**src/rtl/mem_stage_lsu.sv**
```systemverilog
// MEM-stage load/store unit: drives a req/ack data-memory bus, stalls the pipeline
// until ack or timeout, formats load data and forwards WB controls to MEM/WB.
//   state | meaning
//   IDLE  | no access in flight; launch request on aligned load/store
//   REQ   | request on the bus, waiting for ack or timeout
//   DONE  | result/bus error visible for one cycle, EX/MEM advances
module mem_stage_lsu #(
  parameter int TIMEOUT_CYCLES = 64
) (
  input  logic        clock__i,
  input  logic        reset_n__i,
  input  logic        MemRead__i,
  input  logic        MemWrite__i,
  input  logic [1:0]  MemSize__i,
  input  logic        MemSigned__i,
  input  logic [31:0] ALUData__i,
  input  logic [31:0] StoreData__i,
  input  logic        RegWrite__i,
  input  logic        MemToReg__i,
  input  logic [4:0]  WBReg__i,
  output logic        RegWrite__o,
  output logic        MemToReg__o,
  output logic [31:0] MemReadData__o,
  output logic [31:0] ALUData__o,
  output logic [4:0]  WBReg__o,
  output logic        Stall__o,
  output logic        Misalign__o,
  output logic        BusErr__o,
  output logic        DMemReq__o,
  output logic        DMemWe__o,
  output logic [31:0] DMemAddr__o,
  output logic [3:0]  DMemBe__o,
  output logic [31:0] DMemWData__o,
  input  logic        DMemAck__i,
  input  logic [31:0] DMemRData__i
);

  localparam int CW = $clog2(TIMEOUT_CYCLES + 1);

  typedef enum logic [1:0] {
    IDLE = 2'd0,
    REQ  = 2'd1,
    DONE = 2'd2
  } state_t;

  state_t        state_q, state_d;
  logic [CW-1:0] cnt_q;
  logic [1:0]    size_q;
  logic [1:0]    lane_q;
  logic          signed_q;
  logic [31:0]   rdata_q;
  logic          bus_err_q;

  logic          mem_op, is_half, is_word, mis, access;
  logic          stall, launch, finish_ack, finish_to, timeout_hit;
  logic [3:0]    be_st;
  logic [31:0]   wdata_st;
  logic [7:0]    ld_byte;
  logic [15:0]   ld_half;
  logic [31:0]   rdata_fmt;

  assign mem_op  = MemRead__i | MemWrite__i;
  assign is_half = (MemSize__i == 2'b01);
  assign is_word = MemSize__i[1];
  assign mis     = (is_half & ALUData__i[0]) | (is_word & (|ALUData__i[1:0]));
  assign access  = mem_op & ~mis;

  assign timeout_hit = (cnt_q == CW'(TIMEOUT_CYCLES - 1));

  // Store lanes: little-endian, data replicated across every lane of its width
  always_comb begin
    be_st    = 4'b0000;
    wdata_st = 32'h0;
    if (is_word) begin
      be_st    = 4'b1111;
      wdata_st = StoreData__i;
    end else if (is_half) begin
      be_st    = ALUData__i[1] ? 4'b1100 : 4'b0011;
      wdata_st = {2{StoreData__i[15:0]}};
    end else begin
      be_st    = 4'b0001 << ALUData__i[1:0];
      wdata_st = {4{StoreData__i[7:0]}};
    end
  end

  // Load formatting uses the size/lane latched at launch
  always_comb begin
    ld_byte   = DMemRData__i[{lane_q, 3'b000} +: 8];
    ld_half   = lane_q[1] ? DMemRData__i[31:16] : DMemRData__i[15:0];
    rdata_fmt = DMemRData__i;
    if (!size_q[1]) begin
      if (size_q[0])
        rdata_fmt = {{16{signed_q & ld_half[15]}}, ld_half};
      else
        rdata_fmt = {{24{signed_q & ld_byte[7]}}, ld_byte};
    end
  end

  always_ff @(posedge clock__i or negedge reset_n__i) begin
    if (!reset_n__i) state_q <= IDLE;
    else             state_q <= state_d;
  end

  always_comb begin
    state_d    = state_q;
    stall      = 1'b0;
    launch     = 1'b0;
    finish_ack = 1'b0;
    finish_to  = 1'b0;
    case (state_q)
      IDLE: begin
        if (access) begin
          stall   = 1'b1;
          launch  = 1'b1;
          state_d = REQ;
        end
      end
      REQ: begin
        stall = 1'b1;
        if (DMemAck__i) begin
          finish_ack = 1'b1;
          state_d    = DONE;
        end else if (timeout_hit) begin
          finish_to = 1'b1;
          state_d   = DONE;
        end
      end
      DONE:    state_d = IDLE;
      default: state_d = IDLE;
    endcase
  end

  always_ff @(posedge clock__i or negedge reset_n__i) begin
    if (!reset_n__i) begin
      DMemReq__o   <= 1'b0;
      DMemWe__o    <= 1'b0;
      DMemAddr__o  <= 32'h0;
      DMemBe__o    <= 4'h0;
      DMemWData__o <= 32'h0;
      cnt_q        <= '0;
      size_q       <= 2'b00;
      lane_q       <= 2'b00;
      signed_q     <= 1'b0;
      rdata_q      <= 32'h0;
      bus_err_q    <= 1'b0;
    end else begin
      if (launch) begin
        DMemReq__o   <= 1'b1;
        DMemWe__o    <= MemWrite__i;
        DMemAddr__o  <= {ALUData__i[31:2], 2'b00};
        DMemBe__o    <= MemWrite__i ? be_st : 4'h0;
        DMemWData__o <= MemWrite__i ? wdata_st : 32'h0;
        cnt_q        <= '0;
        size_q       <= MemSize__i;
        lane_q       <= ALUData__i[1:0];
        signed_q     <= MemSigned__i;
      end else if (state_q == REQ) begin
        if (cnt_q != {CW{1'b1}})
          cnt_q <= cnt_q + CW'(1);
        if (finish_ack) begin
          DMemReq__o <= 1'b0;
          rdata_q    <= rdata_fmt;
        end else if (finish_to) begin
          DMemReq__o <= 1'b0;
          rdata_q    <= 32'h0;
          bus_err_q  <= 1'b1;
        end
      end else if (state_q == DONE) begin
        bus_err_q <= 1'b0;
      end
    end
  end

  assign Stall__o       = stall;
  assign Misalign__o    = mem_op & mis;
  assign BusErr__o      = bus_err_q;
  assign MemReadData__o = rdata_q;
  assign RegWrite__o    = RegWrite__i & ~stall & ~Misalign__o & ~bus_err_q;
  assign MemToReg__o    = MemToReg__i;
  assign ALUData__o     = ALUData__i;
  assign WBReg__o       = WBReg__i;

endmodule

```
**config.mk**
```make
export PLATFORM = ihp-sg13g2
export DESIGN_NAME = mem_stage_lsu
export DESIGN_NICKNAME = d
export VERILOG_FILES = /design/src/rtl/mem_stage_lsu.sv
export SDC_FILE = /design/constraint.sdc
export NUM_CORES = 1
export LEC_CHECK = 0
export BUFFER_PORTS_ARGS = -buffer_cell sg13g2_buf_4
export CAP_MARGIN = 25
export CORE_MARGIN = 18
export CORE_UTILIZATION = 50
export DETAILED_ROUTE_END_ITERATION = 10
export GPL_TIMING_DRIVEN = 0
export PLACE_DENSITY = 0.86
export SYNTH_ARGS = -nofsm -noshare
export SYNTH_HDL_FRONTEND = slang
export SYNTH_SLANG_ARGS = --single-unit
```
**constraint.sdc**
```tcl
create_clock -name clock__i -period 1.2 [get_ports clock__i]
set_input_delay 0.06 -clock clock__i [delete_from_list [all_inputs] [get_ports clock__i]]
set_output_delay 0.06 -clock clock__i [all_outputs]
set_load 0.01 [all_outputs]
```
==> reports/results.ini, run 1 <==
[run_status]
status = complete, but fails checks
violations = max-fanout violations, negative setup slack

[synthesis]
synth_top_area_frac = 0.525
synth.avg_cell_area_um2 = 17.8
netlist_area_mm2 = 0.0107
synth_warnings = 1
seq_area_frac_synth = 0.525
synth_most_common_cell = dfrbpq_1
synth_area_leaders = dfrbpq_1, mux2_1, o21ai_1
synth-seq-cells = 115
synth.distinct_cells = 37
yosysTopAreaCell = dfrbpq_1
yosys-top-cells-count = dfrbpq_1, mux2_1, inv_1
ys.flop_type = dfrbpq_1
syn_inst = 604

[routing]
wl_metal3_um = 15800
first_iter_violations = 885
drtAntennaViolNets = 0
drt-metal2-wl_um = 22300
wl_per_cell_um = 41.0
vias = 7515
drc = 0
dr.pass1.iters = 5
route.metal4.wl_um = 6980
vias_per_cell = 6.81
wirelength_um = 45300

[floorplan]
start_util = 0.512
die_y_um = 182
rows = 38
die_w_um = 182
core_mm2 = 0.0210
io_pins = 255
taps = 0
dieArea_mm2 = 0.0333

[clock_network]
clk_latency_ns = 0.37
clock_path_buffers = 3
path_clk_slew_ns = 0.03
clock_sinks = 115
htree_levels = 5
root_buffer = buf_8
cts_buffers = 49
cts_tree = built

[final_layout]
fill_cells = 482
finish.net_count = 1203
syn_to_final_growth_pct = 72.8
layout-drive-gt1-share = 0.339
num_antenna_cells = 0
regArea_mm2 = 0.00565
multi_input_area_mm2 = 0.00399

[timing]
slew_viol_final = 0
maxSlewHeadroom = 0.851
final-setup-viol-count = 39
finClkSkew_ns = 0.00888
rsz0062_at_grt = true
tightestPinTransition_ns = 0.374
timing.fmax_mhz = 780
drv_fanout = 1
fin_tns_setup_ns = -1.66
fin_crit_sh = 1.07
period_needed_ns = 1.28
hold_violations = 0
setup_ws_ns = -0.0826

[worst_setup_path]
cp_data_arrival_time_ns = 1.53
rr_worst_depth = 7
start_kind = register
path_buf_inv = 3
worstSetupPathType = register to register
cp_top_family = buffers and inverters
critical_path.cell_chain = nand4_1 -> o21ai_1 -> buf_4 -> buf_8 -> buf_4 -> a21oi_1 -> or3_1
max_stage_delay_ns = 0.23
cp_num_cells = 7
slowest_stage = dfrbpq_2
crit_required_ns = 1.45
cp_common_cell = buf_4
critPathMaxFanout = 8
critPathCaptureType = register

[power]
vdd_drop_max_mv = 19.5
finalPower_w = 0.0193
p_leak_nw = 415
p_per_area_mw_per_mm2 = 1040

[global_route]
grt_max_degree = 17
grt_pass1_vias = 6945
grt_overflow_total = 0
track_usage = 0.159
grt_pass1_wl_um = 58300
antenna_found_initial = 0

[placement]
hpwlAfterDp_um = 24600
routabilityCongestion = 0.566
io_buffers = 246

[flow_run]
cap_violations = 0

[min_path]
hold_class = input pin to register
min_path_cells = 4

[layout by cell type, fill, tap and decap left out, types with 20 or more instances in the layout]
cell | netlist | final
buf_1 | 53 | 116
a21oi_1 | 39 | 37
mux2_1 | 60 | 60
inv_1 | 58 | 71
nand3_1 | 22 | 22
nor2_1 | 21 | 20
nand2_1 | 34 | 31
buf_8 | 8 | 54
dfrbpq_1 | 115 | 106
dlygate4sd3_1 | 0 | 97
o21ai_1 | 47 | 47
buf_4 | 8 | 265
[state kept, by name, summed over array words and instances, names as in the netlist]
| signal | cells |
|---|---|
| cnt_q | 7 |
| DMemBe__o | 4 |
| BusErr__o | 1 |
| size_q | 2 |
| MemReadData__o | 32 |
| state_q | 2 |
| DMemWe__o | 1 |
| signed_q | 1 |
| DMemReq__o | 1 |
| DMemWData__o | 32 |
| DMemAddr__o | 30 |
| lane_q | 2 |
[metrics by stage]
stage | setup slack, ns | hold slack, ns | area (um2) | instances | utilization
after floorplan | 0.130 | 0.157 | 10700 | 605 | -
after global placement | 0.0601 | 0.245 | 14300 | 851 | 0.682
after detailed placement | -0.373 | 0.245 | 14700 | 903 | 0.700
after CTS | -0.109 | 0.000830 | 18200 | 1080 | 0.868
after global routing | -0.139 | -0.00319 | 18500 | 1103 | 0.884
final | -0.0826 | 0.0142 | 18500 | 1103 | 0.884
[timing repair]
item | 4_1_cts | 5_1_grt
resized for setup | 42 | 44
setup buffers | 19 | 29
hold buffers | 97 | 0
hold endpoints to repair | 97 | 0
cloned | 0 | 0
endpoints found under the setup margin | 107 | 102
pin swaps | 7 | 21
[report_power, final]
group | internal [W] | switching (W) | total [W]
sequential | 0.00715 | 0.000739 | 0.00789
combinational | 0.00305 | 0.00257 | 0.00562
clock | 0.00398 | 0.00181 | 0.00579
total | 0.0142 | 0.00512 | 0.0193
[worst reg2reg max path, stage by stage, from the launching register on]
cell and delay [ns]:
dfrbpq_2 0.23, nand4_1 0.19, o21ai_1 0.15, buf_4 0.16, buf_8 0.09, buf_4 0.12
a21oi_1 0.08, or3_1 0.16
[worst paths after layout]
kind / start / to / slack (ns)
setup / recovery: cnt_q[0] / MemReadData__o[29] / -0.08
hold reg to reg: DMemWData__o[16] / DMemWData__o[16] / 0.30
max in group asynchronous: reset_n__i / MemReadData__o[9] / 0.27
setup reg to reg: cnt_q[0] / MemReadData__o[29] / -0.08
hold / removal: StoreData__i[15] / DMemWData__o[15] / 0.01
min in group asynchronous: reset_n__i / DMemWData__o[15] / 0.25
[area by class of cell]
type / count / share of cell area
Buffer: 76 / 0.0437
Sequential cell: 115 / 0.305
Timing Repair Buffer: 439 / 0.333
Clock buffer: 49 / 0.0812
Multi-Input combinational cell: 351 / 0.215
Inverter: 58 / 0.0170
Clock inverter: 13 / 0.00382
Tie cell: 2 / 0.000783
[routing by layer]
layer / global-route usage / vias up / share of wire
Metal1: - / 3097 / -
Metal5: 0 / - / 0.0041
Metal3: 0.192 / 770 / 0.35
Metal4: 0.0431 / 28 / 0.15
Metal2: 0.439 / 3620 / 0.49
[cells by family (layout without fill, tap and decap cells)]
logic type / count (synthesis) / count (layout) / synth area share
xor+xnor: 1 / 1 / 0.00135
other cells: 1 / 2 / 0.000677
simple gates: 167 / 167 / 0.147
mux: 61 / 61 / 0.105
compound gates: 122 / 122 / 0.115
flops: 115 / 115 / 0.525
buf+inv: 137 / 635 / 0.106
(Power assumes the default switching activity.)
==> inputs of run 2 (changes only) <==
--- a/config.mk
+++ b/config.mk
@@ -7,11 +7,12 @@
 export LEC_CHECK = 0
 export BUFFER_PORTS_ARGS = -buffer_cell sg13g2_buf_4
 export CAP_MARGIN = 25
-export CORE_MARGIN = 18
+export CORE_MARGIN = 22
 export CORE_UTILIZATION = 50
 export DETAILED_ROUTE_END_ITERATION = 10
 export GPL_TIMING_DRIVEN = 0
 export PLACE_DENSITY = 0.86
+export SETUP_SLACK_MARGIN = 0.5
 export SYNTH_ARGS = -nofsm -noshare
 export SYNTH_HDL_FRONTEND = slang
 export SYNTH_SLANG_ARGS = --single-unit
==> reports/results.ini, run 2 <==
[run_status]
status = did not finish
stop_stage = 5_1_grt
stop_error = [ERROR DPL-0038] Utilization greater than 100%, impossible to legalize

[synthesis]
synth_area_leaders = dfrbpq_1, mux2_1, o21ai_1
seq_area_frac_synth = 0.525
synth.distinct_cells = 37
synthMuxAreaShare = 0.105
synth_compound_gate_area_share = 0.115
netlist_area_mm2 = 0.0107
synth_warnings = 1
yosys-top-cells-count = dfrbpq_1, mux2_1, inv_1
synth_top_area_frac = 0.525
synth_most_common_cell = dfrbpq_1
syn_inst = 604
yosysTopAreaCell = dfrbpq_1
synth-simple-area-share = 0.147
synth_comb_area_leader = simple AND/OR/NAND/NOR gates
synth.avg_cell_area_um2 = 17.8
ys.flop_type = dfrbpq_1
synth-xor-area-share = 0.00135
synth-seq-cells = 115

[placement]
routabilityCongestion = 0.615
hpwlAfterDp_um = 25900
dp_cells = 903
io_buffers = 246
place_area_mm2 = 0.0148

[clock_network]
root_buffer = buf_8
htree_levels = 5
clock_sinks = 115
cts_buffers = 49
clock_path_buffers = 3

[timing]
worst_endpoint_kind = register data pin
grt-worst-endpoint = DMemWData__o[13]$_DFFE_PN0P_/D

[global_route]
grt_max_degree = 17

[floorplan]
start_util = 0.512
io_pins = 255
die_y_um = 190
rows = 38
die_w_um = 190

==> run 2: cell counts after synthesis <==
Identical to the previous run, type by type.
==> run 2: what timing repair did <==
item / in CTS
setup buffers: 85
gates resized for setup: 270
pin swaps: 36
hold buffers: 93
setup endpoints to repair: 235
hold endpoints to repair: 98
==> run 2: logic make-up after synthesis <==
| kind of cell | after synthesis |
|---|---|
| compound gates | 122 |
| flops | 115 |
| simple gates | 167 |
| xor+xnor | 1 |
| other cells | 1 |
| buf+inv | 137 |
| mux | 61 |
==> run 2: per-stage QoR <==
stage | setup slack [ns] | util
floorplan | 0.175 | -
global placement | 0.0700 | 0.687
detailed placement | -0.346 | 0.705
CTS | -0.0204 | 0.962
==> inputs of run 3 (changes only) <==
--- a/config.mk
+++ b/config.mk
@@ -8,11 +8,10 @@
 export BUFFER_PORTS_ARGS = -buffer_cell sg13g2_buf_4
 export CAP_MARGIN = 25
 export CORE_MARGIN = 22
-export CORE_UTILIZATION = 50
+export CORE_UTILIZATION = 40
 export DETAILED_ROUTE_END_ITERATION = 10
 export GPL_TIMING_DRIVEN = 0
-export PLACE_DENSITY = 0.86
-export SETUP_SLACK_MARGIN = 0.5
+export PLACE_DENSITY_LB_ADDON = 0.15
 export SYNTH_ARGS = -nofsm -noshare
 export SYNTH_HDL_FRONTEND = slang
 export SYNTH_SLANG_ARGS = --single-unit
==> reports/results.ini, run 3 (synthesis gave the netlist of run 1 again) <==
[floorplan]
io_pins = 255
rows = 43
start_util = 0.403
die_w_um = 208
taps = 0
core_mm2 = 0.0266
die_y_um = 208
dieArea_mm2 = 0.0432

[worst_setup_path]
max_stage_delay_ns = 0.18
critPathCaptureType = output port
r2r_slack_ns = -0.03
crit_required_ns = 1.14
start_kind = register
cp_top_family = buffers and inverters
slowest_stage = dfrbpq_1
path_buf_inv = 5
critical_path.cell_chain = buf_8 -> nor2_2 -> nand4_1 -> buf_4 -> buf_16 -> nand2_2 -> buf_1 -> buf_4
critPathMaxFanout = 4
cp_data_arrival_time_ns = 1.20
cp_common_cell = buf_4
worstSetupPathType = register to output port

[routing]
vias_per_cell = 5.60
drtAntennaViolNets = 0
wirelength_um = 34600
wl_per_cell_um = 31.4
first_iter_violations = 396
vias = 6176
dr.pass1.iters = 5
drc = 0

[final_layout]
fin_cells = 1102
syn_to_final_growth_pct = 73.7
num_antenna_cells = 0
multi_input_area_mm2 = 0.00398
layout-drive-gt1-share = 0.331
regArea_mm2 = 0.00565
fill_cells = 1159
stdcell_area_mm2 = 0.0186
layout_common_cells = buf_4, buf_1, dfrbpq_1, dlygate4sd3_1, inv_1
layout_commonest_cell = buf_4
finish.net_count = 1202

[timing]
timing.fmax_mhz = 794
fin_crit_sh = 1.05
fin_hold_ws_ns = 0.0228
finClkSkew_ns = 0.00748
tightestPinTransition_ns = 0.260
maxSlewHeadroom = 0.896
final-setup-viol-count = 28
slew_viol_final = 0
hold_violations = 0
drv_fanout = 1
rsz0062_at_grt = true
setup_ws_ns = -0.0599
period_needed_ns = 1.26

[clock_network]
clock_path_buffers = 3
cts_tree = built
clk_latency_ns = 0.37
root_buffer = buf_8
htree_levels = 5
clock_sinks = 115
cts_buffers = 49
path_clk_slew_ns = 0.02

[global_route]
grt_max_degree = 17
antenna_found_initial = 0
grt_pass1_vias = 6430
grt_pass1_wl_um = 50500
track_usage = 0.106
grt_overflow_total = 0

[run_status]
status = complete, but fails checks
violations = max-fanout violations, negative setup slack

[placement]
io_buffers = 246
routabilityCongestion = 0.627
place_area_mm2 = 0.0147
dp_cells = 904
hpwlAfterDp_um = 26100
place_ws_ns = -0.386

[flow_run]
cap_violations = 0

[min_path]
hold_class = input pin to register

[power]
p_leak_nw = 717
p_per_area_mw_per_mm2 = 991
vdd_drop_max_mv = 28.1

## run 3: timing repair
action	in CTS	in global routing
setup endpoints to repair	101	86
pin swaps	10	12
setup buffers	15	23
endpoints found under the hold margin	101	0
gates resized for setup	42	40
hold buffers	100	0
## run 3: power by group
| group | internal (W) | total, W | switching [W] |
|---|---|---|---|
| Sequential | 0.00715 | 0.00773 | 0.000581 |
| Combinational | 0.00308 | 0.00521 | 0.00213 |
| Clock | 0.00397 | 0.00552 | 0.00155 |
| Total | 0.0142 | 0.0185 | 0.00426 |
## run 3: metal layers
metal	wire [um]	share of wire	vias up	track usage
Metal1	-	-	3113	-
Metal2	19100	0.55	2880	0.279
Metal3	14300	0.41	179	0.157
Metal4	1120	0.032	4	0.00146
Metal5	12	0.00035	-	0
## run 3: worst min-delay path, cell delays in order
cell and delay [ns]:
buf_4 0.06, and4_1 0.07, buf_2 0.08, a21o_1 0.08
## run 3: worst paths after layout
check / from / endpoint / cells after the start
worst max-delay path: state_q[1] / Stall__o / 8
worst min-delay path: MemWrite__i / DMemWe__o / 4
worst max register to register: state_q[1] / DMemAddr__o[4] / 10
worst min register to register: DMemBe__o[2] / DMemBe__o[2] / 2
max in group asynchronous: reset_n__i / cnt_q[1] / 5
min in group asynchronous: reset_n__i / DMemWData__o[14] / 3
## run 3: layout make-up
cell class,instances,share of cell area
buffer,77,0.0474
clock buffer,49,0.0807
clock inverter,13,0.00380
inverter,58,0.0169
multi-input combinational,351,0.214
sequential,115,0.303
tie,2,0.000779
timing repair buffer,437,0.333
## run 3: per-stage QoR
stage / TNS (ns) / total power, W / utilization
after detailed placement: -21.52 / 0.0123 / 0.552
after CTS: -0.260 / 0.0183 / 0.684
after global placement: 0 / 0.0121 / 0.538
final: -0.633 / 0.0185 / 0.700
after global routing: -3.01 / 0.0192 / 0.700
after floorplan: 0 / 0.00961 / -
==> inputs of run 4 (changes only) <==
--- a/config.mk
+++ b/config.mk
@@ -7,8 +7,8 @@
 export LEC_CHECK = 0
 export BUFFER_PORTS_ARGS = -buffer_cell sg13g2_buf_4
 export CAP_MARGIN = 25
-export CORE_MARGIN = 22
 export CORE_UTILIZATION = 40
+export CTS_CLUSTER_SIZE = 8
 export DETAILED_ROUTE_END_ITERATION = 10
 export GPL_TIMING_DRIVEN = 0
 export PLACE_DENSITY_LB_ADDON = 0.15
==> reports/results.ini, run 4 (synthesis gave the netlist of run 1 again) <==
[floorplan]
dieArea_mm2 = 0.0395
taps = 0
die_w_um = 199
start_util = 0.414
core_mm2 = 0.0259
rows = 42
io_pins = 255
die_y_um = 199

[power]
power_switching_w = 0.00426
finalPower_w = 0.0184
switching_share = 0.232
p_per_area_mw_per_mm2 = 991
power_frac_comb = 0.278
p_leak_nw = 675
p_seq_frac = 0.421
cellInternalPower_w = 0.0141
pwr-share-clk = 0.301
vdd_drop_max_mv = 11.8

[clock_network]
clock_path_buffers = 3
clk_latency_ns = 0.37
path_clk_slew_ns = 0.02
root_buffer = buf_8
cts_tree = built
cts_buffers = 49
htree_levels = 5
clock_sinks = 115

[global_route]
track_usage = 0.112
antenna_found_initial = 0
grt_max_degree = 17
grt_pass1_wl_um = 49500
grt_pass1_vias = 6530
grt_overflow_total = 0

[worst_setup_path]
max_stage_delay_ns = 0.20
cp_data_arrival_time_ns = 1.19
start_kind = register
cp_common_cell = buf_4
slowest_stage = dfrbpq_2
r2r-end = DMemBe__o[3]
critPathCaptureType = output port
crit_required_ns = 1.14
worstSetupPathType = register to output port
timing.rr.start = state_q[0]
critical_path.cell_chain = nor2_2 -> nand4_1 -> buf_4 -> nand2_2 -> nor4_2 -> buf_4
critPathMaxFanout = 5
r2r_slack_ns = 0.01
rr_worst_depth = 9

[routing]
vias = 6135
wl_metal3_um = 13500
wl_per_cell_um = 30.5
drt-metal2-wl_um = 18600
route.metal4.wl_um = 1280
drc = 0
wirelength_um = 33400
highest_layer = Metal4
dr.pass1.iters = 5
first_iter_violations = 341
drtAntennaViolNets = 0
vias_per_cell = 5.60

[timing]
finClkSkew_ns = 0.0214
hold_violations = 0
drv_fanout = 1
fin_tns_setup_ns = -0.0794
maxSlewHeadroom = 0.885
final-setup-viol-count = 2
period_needed_ns = 1.25
fin_crit_sh = 1.04
tightestPinTransition_ns = 0.288
slew_viol_final = 0
setup_ws_ns = -0.0526
timing.fmax_mhz = 798
rsz0062_at_grt = true
fin_hold_ws_ns = 0.0337

[min_path]
min_path_cells = 4
whs_endpoint = DMemBe__o[0]
min_from = ALUData__i[0]
hold_class = input pin to register

[placement]
io_buffers = 246
hpwlAfterDp_um = 24900
routabilityCongestion = 0.637

[run_status]
status = complete, but fails checks
violations = max-fanout violations, negative setup slack

[final_layout]
layout_commonest_cell = buf_4
layout_common_cells = buf_4, dfrbpq_1, buf_1, dlygate4sd3_1, inv_1
syn_to_final_growth_pct = 72.8
finish.net_count = 1195
layout-drive-gt1-share = 0.348
num_antenna_cells = 0

[flow_run]
cap_violations = 0

-- run 4: critical path, delay by kind of cell (launching register included) --
kind / cells / cell delay [ns]
simple gates: 4 / 0.37
buf+inv: 2 / 0.27
flops: 1 / 0.20
-- run 4: power groups by stage --
stage / logic (W) / registers [W] / clock network [W]
2_1_floorplan: 0.00177 / 0.00784 / 0
3_3_place_gp: 0.00439 / 0.00770 / 0
3_5_place_dp: 0.00458 / 0.00773 / 0
4_1_cts: 0.00498 / 0.00773 / 0.00555
5_1_grt: 0.00548 / 0.00785 / 0.00579
6_report: 0.00511 / 0.00773 / 0.00553
-- run 4: per-stage QoR --
stage	worst slack [ns]	std cells	cell area, um2	util
6_report	-0.0526	1095	18500	0.716
2_1_floorplan	0.130	605	10700	-
5_1_grt	-0.110	1095	18500	0.716
3_3_place_gp	0.0439	851	14300	0.552
4_1_cts	-0.131	1084	18300	0.705
3_5_place_dp	-0.410	905	14700	0.567
-- run 4: area by class of cell --
cell class / instances / area [um2]
clock inverter: 13 / 70.8
fill: 1105 / 7370
timing repair buffer: 429 / 6130
sequential: 115 / 5640
tie: 2 / 14.5
clock buffer: 49 / 1500
inverter: 58 / 316
multi-input combinational: 351 / 4050
buffer: 78 / 818
-- run 4: how the worst max path moves through the flow --
stage                         endpoint  startpoint  slack, ns  depth (start not counted)
finish                     RegWrite__o  state_q[0]      -0.05                          6
global route               RegWrite__o  state_q[0]      -0.11                          6
CTS                        RegWrite__o  state_q[1]      -0.13                          8
detailed placement     DMemAddr__o[23]  state_q[1]      -0.41                          8
global placement    MemReadData__o[26]  state_q[1]       0.04                          7
floorplan           MemReadData__o[22]   lane_q[1]       0.13                          7
-- run 4: repair_timing --
action	CTS	global route
gates cloned	0	0
hold endpoints to repair	103	0
resized for setup	51	36
setup buffers	18	13
hold buffers	99	0
setup endpoints to repair	99	74
pin swaps	8	29
-- run 4: routing by layer --
metal | up-vias | global-route usage
Metal2 | 2875 | 0.296
Metal4 | 0 | 0.00471
Metal1 | 3090 | -
Metal5 | - | 0
Metal3 | 170 | 0.162
